==> config.mk <==
export PLATFORM = asap7
export DESIGN_NAME = tx_mac_axis_arbiter_flat
export DESIGN_NICKNAME = d
export VERILOG_FILES = /design/src/rtl/mac_pkg.sv /design/src/rtl/tx_mac_axis_arbiter_if.sv /design/src/rtl/tx_mac_axis_arbiter_rr_arb2.sv /design/src/rtl/tx_mac_axis_arbiter.sv /design/src/flat_wrapper.sv
export SDC_FILE = /design/constraint.sdc
export NUM_CORES = 1
export LEC_CHECK = 0
export ABC_AREA = 1
export BUFFER_PORTS_ARGS = -buffer_cell BUFx2_ASAP7_75t_R
export CAP_MARGIN = 20
export CORE_MARGIN = 1
export CORE_UTILIZATION = 40
export CORNER = BC
export DETAILED_ROUTE_END_ITERATION = 6
export PLACE_DENSITY = 0.82
export SYNTH_ARGS = -nofsm -noshare
export SYNTH_HDL_FRONTEND = slang
export SYNTH_HIERARCHICAL = 1
export SYNTH_MINIMUM_KEEP_SIZE = 0
export SYNTH_SLANG_ARGS = --single-unit
==> constraint.sdc <==
# times in ps, capacitances in fF
create_clock -name i_clk -period 160 [get_ports i_clk]
set_input_delay 8 -clock i_clk [delete_from_list [all_inputs] [get_ports i_clk]]
set_output_delay 8 -clock i_clk [all_outputs]
set_load 5 [all_outputs]
==> src/rtl/mac_pkg.sv <==
// Shared TX MAC definitions.
// Contents:
//   TX_IFG_WORDS  : default idle gap (32-bit words) forced after each frame
//   AXIS_DATA_W   : AXI-Stream data width of the MAC datapath
//   AXIS_KEEP_W   : matching tkeep width
//   arb_state_t   : state encoding of the TX input arbiter
//   axi_stream_t  : one AXI-Stream beat (payload only, no handshake)
package mac_pkg;

  localparam int TX_IFG_WORDS = 3;
  localparam int AXIS_DATA_W  = 32;
  localparam int AXIS_KEEP_W  = AXIS_DATA_W / 8;

  typedef enum logic [1:0] {
    IDLE = 2'd0,
    XFER = 2'd1,
    GAP  = 2'd2
  } arb_state_t;

  typedef struct packed {
    logic [AXIS_DATA_W-1:0] tdata;
    logic [AXIS_KEEP_W-1:0] tkeep;
    logic                   tlast;
  } axi_stream_t;

endpackage

==> src/rtl/tx_mac_axis_arbiter_if.sv <==
// AXI-Stream bundle used on every port of the TX arbiter.
// Signals: tdata, tkeep, tvalid, tlast (source -> sink), tready (sink -> source).
// Modports:
//   master : the side that sources beats (drives tdata/tkeep/tvalid/tlast)
//   slave  : the side that sinks beats (drives tready)
interface tx_mac_axis_arbiter_if
  import mac_pkg::*;
#(
  parameter int DATA_WIDTH = AXIS_DATA_W,
  parameter int KEEP_WIDTH = AXIS_KEEP_W
);

  logic [DATA_WIDTH-1:0] tdata;
  logic [KEEP_WIDTH-1:0] tkeep;
  logic                  tvalid;
  logic                  tlast;
  logic                  tready;

  modport master (output tdata, tkeep, tvalid, tlast, input tready);
  modport slave  (input tdata, tkeep, tvalid, tlast, output tready);

endinterface

==> src/rtl/tx_mac_axis_arbiter_rr_arb2.sv <==
// Combinational two-way round-robin pick.
// Ports:
//   i_valid  : request vector, bit N = requester N has a beat waiting
//   i_rr_ptr : requester that wins when both request (0 or 1)
//   o_grant  : one-hot winner, 00 when nobody requests
module rr_arb2 (
  input  logic [1:0] i_valid,
  input  logic       i_rr_ptr,
  output logic [1:0] o_grant
);

  always_comb begin
    o_grant = 2'b00;
    case (i_valid)
      2'b01:   o_grant = 2'b01;
      2'b10:   o_grant = 2'b10;
      2'b11:   o_grant = i_rr_ptr ? 2'b10 : 2'b01;
      default: o_grant = 2'b00;
    endcase
  end

endmodule

==> src/rtl/tx_mac_axis_arbiter.sv <==
// Packet-granular round-robin arbiter in front of the TX MAC AXI-Stream input.
// A requester owns the output from its first accepted beat through tlast; after
// each frame the output is held idle for IFG_CYCLES cycles so the MAC can append
// CRC and honour the inter-frame gap.
// Ports:
//   i_clk, i_reset : clock and synchronous active-high reset
//   s0_axis        : requester 0 stream (slave side)
//   s1_axis        : requester 1 stream (slave side)
//   m_axis         : stream towards the TX MAC (master side)
//   o_grant        : one-hot current owner, 00 when no owner
//   o_busy         : high while a frame or its idle gap is in progress
module tx_mac_axis_arbiter
  import mac_pkg::*;
#(
  parameter int DATA_WIDTH = AXIS_DATA_W,
  parameter int KEEP_WIDTH = AXIS_KEEP_W,
  parameter int IFG_CYCLES = TX_IFG_WORDS
) (
  input  logic                        i_clk,
  input  logic                        i_reset,
  tx_mac_axis_arbiter_if.slave        s0_axis,
  tx_mac_axis_arbiter_if.slave        s1_axis,
  tx_mac_axis_arbiter_if.master       m_axis,
  output logic [1:0]                  o_grant,
  output logic                        o_busy
);

  localparam logic [3:0] GAP_LOAD = 4'(IFG_CYCLES);

  arb_state_t r_state;
  logic [1:0] r_grant;
  logic       r_rr_ptr;
  logic [3:0] r_gap_cnt;

  logic [1:0] w_pick;
  logic       w_xfer;
  logic       w_last_hs;

  rr_arb2 u_rr_arb2 (
    .i_valid  ({s1_axis.tvalid, s0_axis.tvalid}),
    .i_rr_ptr (r_rr_ptr),
    .o_grant  (w_pick)
  );

  assign w_xfer = (r_state == XFER);

  // Output mux: only the owner is connected, and only during XFER. Everything
  // else is forced to zero so the MAC never sees stale data between frames.
  always_comb begin
    m_axis.tdata   = '0;
    m_axis.tkeep   = '0;
    m_axis.tvalid  = 1'b0;
    m_axis.tlast   = 1'b0;
    s0_axis.tready = 1'b0;
    s1_axis.tready = 1'b0;
    if (w_xfer) begin
      if (r_grant[1]) begin
        m_axis.tdata   = s1_axis.tdata;
        m_axis.tkeep   = s1_axis.tkeep;
        m_axis.tvalid  = s1_axis.tvalid;
        m_axis.tlast   = s1_axis.tlast;
        s1_axis.tready = m_axis.tready;
      end else begin
        m_axis.tdata   = s0_axis.tdata;
        m_axis.tkeep   = s0_axis.tkeep;
        m_axis.tvalid  = s0_axis.tvalid;
        m_axis.tlast   = s0_axis.tlast;
        s0_axis.tready = m_axis.tready;
      end
    end
  end

  // Frame ends only on an accepted beat carrying the owner's tlast.
  assign w_last_hs = w_xfer & m_axis.tvalid & m_axis.tready & m_axis.tlast;

  always_ff @(posedge i_clk) begin
    if (i_reset) begin
      r_state   <= IDLE;
      r_grant   <= 2'b00;
      r_rr_ptr  <= 1'b0;
      r_gap_cnt <= 4'd0;
    end else begin
      case (r_state)
        IDLE: begin
          if (|w_pick) begin
            r_grant <= w_pick;
            r_state <= XFER;
          end
        end
        XFER: begin
          if (w_last_hs) begin
            // r_grant[1] is the owner's index; the other requester gets priority next.
            r_rr_ptr <= ~r_grant[1];
            r_grant  <= 2'b00;
            if (IFG_CYCLES > 0) begin
              r_gap_cnt <= GAP_LOAD;
              r_state   <= GAP;
            end else begin
              r_state <= IDLE;
            end
          end
        end
        GAP: begin
          // Counts wall-clock cycles; MAC backpressure does not extend the gap.
          r_gap_cnt <= r_gap_cnt - 4'd1;
          if (r_gap_cnt == 4'd1) begin
            r_state <= IDLE;
          end
        end
        default: begin
          r_state <= IDLE;
          r_grant <= 2'b00;
        end
      endcase
    end
  end

  assign o_grant = r_grant;
  assign o_busy  = (r_state != IDLE);

endmodule

==> src/flat_wrapper.sv <==
// flat-port wrapper written by rule: the top's interface ports become plain ports
module tx_mac_axis_arbiter_flat import mac_pkg::*;
#(
  parameter int DATA_WIDTH = AXIS_DATA_W,
  parameter int KEEP_WIDTH = AXIS_KEEP_W,
  parameter int IFG_CYCLES = TX_IFG_WORDS
)
  (i_clk, i_reset, o_grant, o_busy, s0_axis_tdata, s0_axis_tkeep, s0_axis_tvalid, s0_axis_tlast, s0_axis_tready, s1_axis_tdata, s1_axis_tkeep, s1_axis_tvalid, s1_axis_tlast, s1_axis_tready, m_axis_tdata, m_axis_tkeep, m_axis_tvalid, m_axis_tlast, m_axis_tready);
  tx_mac_axis_arbiter_if #(.DATA_WIDTH(DATA_WIDTH), .KEEP_WIDTH(KEEP_WIDTH)) s0_axis_i ();
  tx_mac_axis_arbiter_if #(.DATA_WIDTH(DATA_WIDTH), .KEEP_WIDTH(KEEP_WIDTH)) s1_axis_i ();
  tx_mac_axis_arbiter_if #(.DATA_WIDTH(DATA_WIDTH), .KEEP_WIDTH(KEEP_WIDTH)) m_axis_i ();
  input  logic i_clk;
  input  logic i_reset;
  output logic [1:0] o_grant;
  output logic o_busy;
  input wire logic [$bits(s0_axis_i.tdata)-1:0] s0_axis_tdata;
  input wire logic [$bits(s0_axis_i.tkeep)-1:0] s0_axis_tkeep;
  input wire logic [$bits(s0_axis_i.tvalid)-1:0] s0_axis_tvalid;
  input wire logic [$bits(s0_axis_i.tlast)-1:0] s0_axis_tlast;
  output wire logic [$bits(s0_axis_i.tready)-1:0] s0_axis_tready;
  input wire logic [$bits(s1_axis_i.tdata)-1:0] s1_axis_tdata;
  input wire logic [$bits(s1_axis_i.tkeep)-1:0] s1_axis_tkeep;
  input wire logic [$bits(s1_axis_i.tvalid)-1:0] s1_axis_tvalid;
  input wire logic [$bits(s1_axis_i.tlast)-1:0] s1_axis_tlast;
  output wire logic [$bits(s1_axis_i.tready)-1:0] s1_axis_tready;
  output wire logic [$bits(m_axis_i.tdata)-1:0] m_axis_tdata;
  output wire logic [$bits(m_axis_i.tkeep)-1:0] m_axis_tkeep;
  output wire logic [$bits(m_axis_i.tvalid)-1:0] m_axis_tvalid;
  output wire logic [$bits(m_axis_i.tlast)-1:0] m_axis_tlast;
  input wire logic [$bits(m_axis_i.tready)-1:0] m_axis_tready;
  assign s0_axis_i.tdata = s0_axis_tdata;
  assign s0_axis_i.tkeep = s0_axis_tkeep;
  assign s0_axis_i.tvalid = s0_axis_tvalid;
  assign s0_axis_i.tlast = s0_axis_tlast;
  assign s0_axis_tready = s0_axis_i.tready;
  assign s1_axis_i.tdata = s1_axis_tdata;
  assign s1_axis_i.tkeep = s1_axis_tkeep;
  assign s1_axis_i.tvalid = s1_axis_tvalid;
  assign s1_axis_i.tlast = s1_axis_tlast;
  assign s1_axis_tready = s1_axis_i.tready;
  assign m_axis_tdata = m_axis_i.tdata;
  assign m_axis_tkeep = m_axis_i.tkeep;
  assign m_axis_tvalid = m_axis_i.tvalid;
  assign m_axis_tlast = m_axis_i.tlast;
  assign m_axis_i.tready = m_axis_tready;
  tx_mac_axis_arbiter #(.DATA_WIDTH(DATA_WIDTH), .KEEP_WIDTH(KEEP_WIDTH), .IFG_CYCLES(IFG_CYCLES)) u_core (.i_clk(i_clk), .i_reset(i_reset), .s0_axis(s0_axis_i), .s1_axis(s1_axis_i), .m_axis(m_axis_i), .o_grant(o_grant), .o_busy(o_busy));
endmodule
==> flow_summary.toml, run 1 <==
[placement]
hpwl_um = 480.8
gp_congestion = 0.5410
port_buffers = 121
placed_area_um2 = 27.50

[synthesis]
synth_cell_type_count = 22
synth_comb_area_leader = "compound AO/OA/AOI/OAI gates"
synth_compound_area_share_pct = 55.98
synth-async-reset-ratio_pct = 0
netlist.area_leader.share_pct = 43.60
syn-num-nets = 241
synthAdderAreaFrac_pct = 0
yosys.area.top_type = "OA21x2"
ys_seq_area_share_pct = 15.15
synthXorXnorAreaFrac_pct = 1.852
yosys.area_share.simple_pct = 16.25
netlist_area_um2 = 17.32
yosysWarnings = 34
synth_ff_type = "DFFHQNx1"
ys_ff_latch = 9
yosys-top-cells-area = "OA21x2 44%, DFFHQNx1 15%, AOI21x1 8.1%, NAND2x1 6.1%, BUFx2 4.2%"
syn_area_per_cell_um2 = 0.1069
syn_inst = 162

[clock_tree]
numCtsBuffers = 3
cts_tree = "done"
clk_pin_slew_worst_paths_ps = 13
clockBufferDepth = 2
clock_latency_ps = 28
h-tree-depth = 1
root_buffer = "BUFx2"
clock-sinks = 9

[floorplan]
initial_core_util_pct = 40.91
design.die.area_um2 = 73.62
chipWidth_um = 8.580
die_y_um = 8.580
pin_count = 122
num_rows = 24
coreArea_um2 = 42.34

[finish]
design_area_um2 = 32.11
drive_above_1_share_pct = 81.91
antenna_cells = 0
area_growth_syn_to_layout_pct = 85.35
fin_nets = 373

[timing]
period_share_pct = 110.5
fin_crit_ps = 176.9
worst_slack_ps = -16.86
setup_viol = 46
final-hold-violation-count = 0
rsz0062_at_grt = "true"
tns_ps = -578.2
relSlewSlack_pct = 86.53
drv_slew = 0
clock_skew_ps = 1.416
tightestPinTransition_ps = 43.10
max_freq_mhz = 5654

[power_and_ir_drop]
power_mw = 0.5373
powerDensity_nw_per_um2 = 16740
peakVddDrop_v = 0.002991
p_leak_nw = 24.06

[grt]
grt_pass1_wl_um = 1016
grt_pass1_vias = 1982
grt_max_degree = 37
grt_overflow_total = 0
gr-usage-all-layers_pct = 10.66

[min_path]
worstHoldPathType = "input port to register"

[routing]
drc = 0
m2Wirelength_um = 230
via_per_inst = 6.023
wirelength_um = 668
ant_nets = 0
wl_m4_um = 84
drt-initial-drc-count = 6
vias = 2054
wl_per_cell_um = 1.959
dr_wl_m3_um = 314
dr.pass1.iters = 3

[critical_path]
required_ps = 152
startpoint_type = "register"
cp_max_fo = 7
end_kind = "primary output"
crit_arrival_ps = 169
critical_path_class = "register to primary output"

[status]
violations = "negative setup slack"
status = "finished, violations left"

[job]
cap_violations = 0
==> report_power, final <==
part           switching, mW  internal, mW
Clock                 0.0295        0.0331
Combinational          0.168         0.214
Sequential           0.00329        0.0899
Total                  0.201         0.337
==> routing by layer <==
metal	vias to the layer above	part of all wire (%)	GRT usage [%]
M1	814	-	-
M2	1001	34	23.10
M3	188	47	21.48
M4	51	13	3.511
M5	0	5.7	3.333
M6	0	0	0
M7	-	0	0
==> sequential cells by signal, indices dropped and copies added (netlist names) <==
name and flops:
u_core/r_state 2, u_core/r_rr_ptr 1, u_core/r_gap_cnt 4, u_core/o_grant 2
==> cell type report <==
type / count / area (um^2)
Inverter: 18 / 0.9040
Fill cell: 210 / 10.24
Tap cell: 48 / 1.400
Multi-Input combinational cell: 122 / 13.01
Sequential cell: 9 / 2.639
Clock buffer: 4 / 0.2916
Timing Repair Buffer: 140 / 13.87
==> synthesized netlist by cell type (3+ instances only) <==
cell,instances
BUFx2,10
NAND2x2,3
INVx1,13
NOR2x1,4
OA21x2,74
INVx2,4
AOI21x1,12
BUFx3,3
AO21x1,3
NAND2x1,12
DFFHQNx1,9
==> cell usage in the layout (no fill, tap or decap), types with 3 or more instances in the layout <==
cell,Yosys,final
INVx1,13,13
BUFx3,3,11
NAND2x2,3,6
NAND2x1,12,9
AOI21x1,12,12
NOR2x1,4,4
AO21x1,3,3
BUFx6f,0,45
OA21x2,74,74
INVx2,4,3
DFFHQNx1,9,8
BUFx2,10,86
==> per-stage QoR <==
step / instances / hold slack, ps / util (%) / worst slack (ps)
after detailed placement: 326 / 26.86 / 64.94 / 4.117
after global routing: 341 / 6.688 / 75.83 / -21.36
final: 341 / 6.605 / 75.83 / -16.86
after floorplan: 162 / 21.10 / - / -3.329
after global placement: 326 / 26.71 / 64.94 / 6.674
after CTS: 337 / 6.617 / 74.72 / -15.87
==> critical path, cell delays in order, from the launching register on <==
cell      delay (ps)
DFFHQNx1          40
INVx2             12
NAND2x2           10
INVx4             12
BUFx6f            17
OA21x2            17
OA21x2            17
BUFx6f            14
==> worst paths after layout <==
kind,start,end,slack (ps),depth (start not counted)
worst max-delay path,u_core/r_state[0],m_axis_tdata[18],-17,7
worst min register to register,u_core/o_grant[0],u_core/o_grant[0],48,3
worst min-delay path,i_reset,u_core/r_gap_cnt[3],7,3
worst max register to register,u_core/o_grant[1],u_core/r_gap_cnt[3],-5,8
==> cells by family after synthesis <==
group           after synthesis
buf+inv                      31
xor+xnor                      2
compound gates               92
simple gates                 28
flops                         9
==> what timing repair did <==
action,in CTS,in global routing
setup buffers,3,3
pin swaps,2,1
setup endpoints to repair,39,45
cloned,3,1
resized for setup,131,4
endpoints found under the hold margin,6,0
hold buffers,1,0
(Power assumes the default switching activity.)
==> inputs of run 2 (changes only) <==
ABC_AREA = not set   (was 1)
CORE_UTILIZATION = 41   (was 40)
GPL_TIMING_DRIVEN = 0   (was not set)
PLACE_DENSITY = 0.83   (was 0.82)
==> run 2 against run 1 <==
Compared with the run above:
- the run still ends with negative setup slack unresolved
- sequential share of layout area is 0.92 points lower
- final cell count is 9.7% higher
- largest power group unchanged
- critical endpoint is now m_axis_tdata[17]
- register-to-register slack got worse by 5 ps
- sequential power rose by 3.6%
- die area increased by 1.3%
- clock skew about the same
- global-route usage up 0.68 points
==> flow_summary.toml, run 2 <==
[grt]
gr-usage-all-layers_pct = 11.34
grt_overflow_total = 0
grt_max_degree = 11
grt_pass1_wl_um = 1094
grt_pass1_vias = 2143

[timing]
period_share_pct = 111.7
tightestPinTransition_ps = 31.88
relSlewSlack_pct = 90.04
fin_crit_ps = 178.8
rsz0062_at_grt = "true"
hold_slack_ps = 0.2826
final-hold-violation-count = 0
worst_slack_ps = -18.75
drv_slew = 0
clock_skew_ps = 1.401
setup_viol = 43
max_freq_mhz = 5594

[placement]
port_buffers = 121
placed_area_um2 = 28.27
dp_slack_ps = -13.89
gp_congestion = 0.5625
hpwl_um = 485.3

[synthesis]
syn_area_per_cell_um2 = 0.09918
syn_inst = 182
ys_ff_latch = 9
ys_seq_area_share_pct = 14.54
netlist_area_um2 = 18.05
yosysWarnings = 34
yosys.area.top_type = "AND2x2"
yosys-top-cells-area = "AND2x2 40%, AO21x1 18%, DFFHQNx1 15%, BUFx2 4.4%, AOI21x1 2.6%"
syn-num-nets = 261
synth_cell_type_count = 21
synth_ff_type = "DFFHQNx1"
synth_top_cells_by_count = "82 x AND2x2, 37 x AO21x1, 11 x BUFx2"
synth_most_common_cell = "AND2x2"
synth-async-reset-ratio_pct = 0
netlist.area_leader.share_pct = 39.74

[job]
cap_violations = 0

[finish]
seqCellArea_um2 = 2.654
drive_above_1_share_pct = 78.53
multiInputGateArea_um2 = 15.88
fillers = 137
fin_nets = 406
area_growth_syn_to_layout_pct = 101.5
top_register = "u_core/r_gap_cnt"
largest_register_ffs = 4
antenna_cells = 0
mostFrequentLayoutCell = "BUFx2"
design_area_um2 = 36.36
layout_common_cells = "87 x BUFx2, 57 x BUFx6f, 54 x AND2x2"

[power_and_ir_drop]
switching_share_pct = 36.18
clkPwrFrac_pct = 10.2
powerDensity_nw_per_um2 = 16680
p_leak_nw = 31.31
comb_power_share_pct = 73.8
p_int_mw = 0.3871
power_mw = 0.6065
p_seq_share_pct = 15.9
power_switching_mw = 0.2194
peakVddDrop_v = 0.003141

[min_path]
hold_path_end = "u_core/r_gap_cnt[0]"
whs_path_depth = 3
worstHoldPathType = "input port to register"
min_from = "i_reset"

[clock_tree]
clock_latency_ps = 28
clockBufferDepth = 2
numCtsBuffers = 3
clock-sinks = 9
root_buffer = "BUFx2"
cts_tree = "done"
clk_pin_slew_worst_paths_ps = 13
h-tree-depth = 1

[critical_path]
cp_max_fo = 6
startpoint_type = "register"
worstReg2RegEnd = "u_core/o_grant[1]"
reg2reg_from = "u_core/o_grant[1]"
worstRegToRegCells = 7
end_kind = "primary output"
required_ps = 152
critical_path_class = "register to primary output"
crit_arrival_ps = 171
rrSetupSlack_ps = -10

[floorplan]
chipWidth_um = 8.635
design.die.area_um2 = 74.56
initial_core_util_pct = 42.28
num_rows = 24
pin_count = 122
die_y_um = 8.635
coreArea_um2 = 42.69

[routing]
wirelength_um = 818
dr.pass1.iters = 3
vias = 2378
wl_per_cell_um = 2.187
drt-initial-drc-count = 31
drc = 0
ant_nets = 0
via_per_inst = 6.358

[status]
status = "finished, violations left"
violations = "negative setup slack"
[run 2: how the worst max path moves through the flow]
stage                           to              start  cells after the start  slack, ps
2_1_floorplan  u_core/r_gap_cnt[2]  u_core/r_state[0]                      5          6
3_3_place_gp      m_axis_tdata[14]  u_core/r_state[0]                      6        -13
3_5_place_dp      m_axis_tdata[14]  u_core/r_state[0]                      6        -14
4_1_cts            m_axis_tkeep[2]  u_core/o_grant[1]                      6        -12
5_1_grt           m_axis_tdata[17]  u_core/o_grant[1]                      6        -22
6_report          m_axis_tdata[17]  u_core/o_grant[1]                      6        -19
[run 2: layer usage]
metal	global-route usage [%]	up-vias	wire length, um
M6	0	0	0
M2	23.58	1204	280
M3	22.69	233	388
M4	4.083	61	93
M1	-	880	-
M5	4.618	0	56
M7	0	-	0
[run 2: power groups by stage]
stage | logic (mW) | registers (mW) | clock network (mW)
after CTS | 0.419 | 0.0963 | 0.0624
after global placement | 0.311 | 0.0997 | 0
after global routing | 0.457 | 0.0968 | 0.0654
final | 0.448 | 0.0966 | 0.0620
after floorplan | 0.219 | 0.0994 | 0
after detailed placement | 0.313 | 0.0999 | 0
[run 2: critical path, stage by stage (launching register included)]
cell      delay, ps
DFFHQNx1         42
BUFx6f           20
BUFx6f           16
AND2x4           15
AO21x1           16
AND2x2           16
BUFx6f           14
[run 2: timing repair]
item	4_1_cts	5_1_grt
pin swaps	11	21
hold buffers	1	0
gates cloned	4	0
endpoints found under the setup margin	41	45
gates resized for setup	181	22
hold endpoints to repair	3	0
setup buffers	12	2
[run 2: kinds of logic after synthesis]
logic type	Yosys count	share of synthesized area (%)
compound gates	51	26.66
simple gates	98	49.43
buf+inv	22	7.593
flops	9	14.54
xor+xnor	2	1.777
[run 2: layout make-up]
cell class,count,share of cell area (%)
plain buffers,12,4.932
clock buffers,4,0.8019
inverters,10,1.443
multi-input cells,151,43.66
flip-flops and latches,9,7.298
well taps,48,3.849
repair buffers,140,38.01
[run 2: stage by stage]
step	instances	util (%)	setup TNS (ps)
2_1_floorplan	182	-	0
3_3_place_gp	351	66.22	-324.9
3_5_place_dp	351	66.22	-341.8
4_1_cts	372	81.80	-389.7
5_1_grt	374	85.18	-757.0
6_report	374	85.18	-572.7
==> inputs of run 3 (changes only) <==
SKIP_CTS_REPAIR_TIMING = 1   (was not set)
==> run 3 against run 2 <==
Compared with the run above:
- the run still ends with negative setup slack unresolved
- global-route usage fell by 2.4 points
- first-iteration DRC count fell by 16%
- critical path depth did not move
- hold slack got worse by 0.085 ps
- design area fell by 7.3%
- die area did not move
- clock power barely moved
- sequential share of layout area rose by 0.57 points
- worst setup slack got worse by 5.4 ps
- critical path type unchanged
==> flow_summary.toml, run 3 (synthesized netlist as in run 2, its figures left out) <==
[finish]
drive_above_1_share_pct = 77.57
fin_cells = 369
fillers = 173
area_growth_syn_to_layout_pct = 86.75
largest_register_ffs = 4
post-route-util_pct = 78.96
fin_nets = 401
mostFrequentLayoutCell = "BUFx2"
layout_common_cells = "92 x BUFx2, 75 x AND2x2, 43 x BUFx6f"
top_register = "u_core/r_gap_cnt"
antenna_cells = 0

[power_and_ir_drop]
powerDensity_nw_per_um2 = 16650
clkPwrFrac_pct = 11.1
power_switching_mw = 0.2023
comb_power_share_pct = 71.7
peakVddDrop_v = 0.003418
switching_share_pct = 36.04
p_leak_nw = 27.62
p_int_mw = 0.3590
p_seq_share_pct = 17.2

[clock_tree]
clock_latency_ps = 28
root_buffer = "BUFx2"
h-tree-depth = 1
clk_pin_slew_worst_paths_ps = 13
cts_tree = "done"
clock-sinks = 9
numCtsBuffers = 3
clockBufferDepth = 2

[timing]
period_share_pct = 115.1
tns_ps = -777.4
worst_slack_ps = -24.15
tightestPinTransition_ps = 32.85
rsz0062_at_grt = "true"
max_freq_mhz = 5430
fin_crit_ps = 184.1
relSlewSlack_pct = 89.73
clock_skew_ps = 1.470
drv_slew = 0
final-hold-violation-count = 0
setup_viol = 40

[critical_path]
cp_common_cell = "BUFx6f"
slowest_delay_ps = 47
slowest_stage = "DFFHQNx1"
critical_path_class = "register to primary output"
path_cells = "BUFx6f, BUFx6f, AND2x2, AO21x1, AND2x2, BUFx6f"
cp_max_fo = 8
crit_arrival_ps = 176
required_ps = 152
startpoint_type = "register"
end_kind = "primary output"

[grt]
gr-usage-all-layers_pct = 8.943
grt_pass1_vias = 1882
grt_pass1_wl_um = 875
grt_max_degree = 11
grt_overflow_total = 0

[routing]
drc = 0
dr.pass1.iters = 2
vias = 2238
wl_per_cell_um = 1.824
via_per_inst = 6.065
wirelength_um = 673
drt-initial-drc-count = 26
ant_nets = 0

[status]
violations = "negative setup slack"
status = "finished, violations left"

[placement]
dp.cells = 351
port_buffers = 121
gp_congestion = 0.5625
hpwl_um = 485.3

[floorplan]
num_rows = 24
initial_core_util_pct = 42.28
chipWidth_um = 8.635
coreArea_um2 = 42.69
design.die.area_um2 = 74.56
die_y_um = 8.635
pin_count = 122

[min_path]
worstHoldPathType = "input port to register"

[job]
cap_violations = 0
## run 3: path summary, 6_finish.rpt
check                             end  slack, ps  cells past startpoint               from
setup / recovery      m_axis_tdata[3]        -24                      6  u_core/o_grant[1]
hold / removal    u_core/r_gap_cnt[0]        0.2                      3            i_reset
setup reg to reg  u_core/r_gap_cnt[2]          4                      5  u_core/o_grant[1]
hold reg to reg     u_core/o_grant[0]         46                      2  u_core/o_grant[0]
## run 3: cell type report
class / instances / area, um^2 / area share [%]
Multi-Input combinational cell: 151 / 14.46 / 42.91
Timing Repair Buffer: 135 / 12.96 / 38.45
Sequential cell: 9 / 2.654 / 7.872
Buffer: 12 / 1.443 / 4.282
Tap cell: 48 / 1.400 / 4.152
Inverter: 10 / 0.4957 / 1.471
Clock buffer: 4 / 0.2916 / 0.8651
## run 3: power groups by stage
stage,sequential (mW),combinational (mW),clock [mW]
3_3_place_gp,0.0997,0.311,0
3_5_place_dp,0.0999,0.313,0
4_1_cts,0.0973,0.313,0.0624
6_report,0.0968,0.402,0.0621
2_1_floorplan,0.0994,0.219,0
5_1_grt,0.0971,0.413,0.0652
## run 3: worst max-delay path: cells and delay by family, from the launching register on
kind                   cells  cell delay (ps)
buffers and inverters      3               53
and+or+nand+nor            2               30
AOI/OAI and AO/OA          1               16
DFF                        1               47
## run 3: through the flow
stage	setup WS [ps]	area [um^2]	power [mW]	hold WS (ps)
2_1_floorplan	6.385	18.05	0.3186	2.734
3_3_place_gp	-13.44	28.27	0.4105	20.04
3_5_place_dp	-13.89	28.27	0.4128	20.25
4_1_cts	-46.59	28.56	0.4731	-10.97
5_1_grt	-29.76	33.71	0.5754	0.7140
6_report	-24.15	33.71	0.5613	0.1974
## run 3: per-layer routing
metal | vias to the layer above | global-route usage, % | wire length, um
M1 | 871 | - | -
M2 | 1099 | 20.92 | 249
M3 | 205 | 15.44 | 301
M4 | 63 | 2.885 | 75
M5 | 0 | 4.618 | 47
M6 | 0 | 0 | 0
M7 | - | 0 | 0
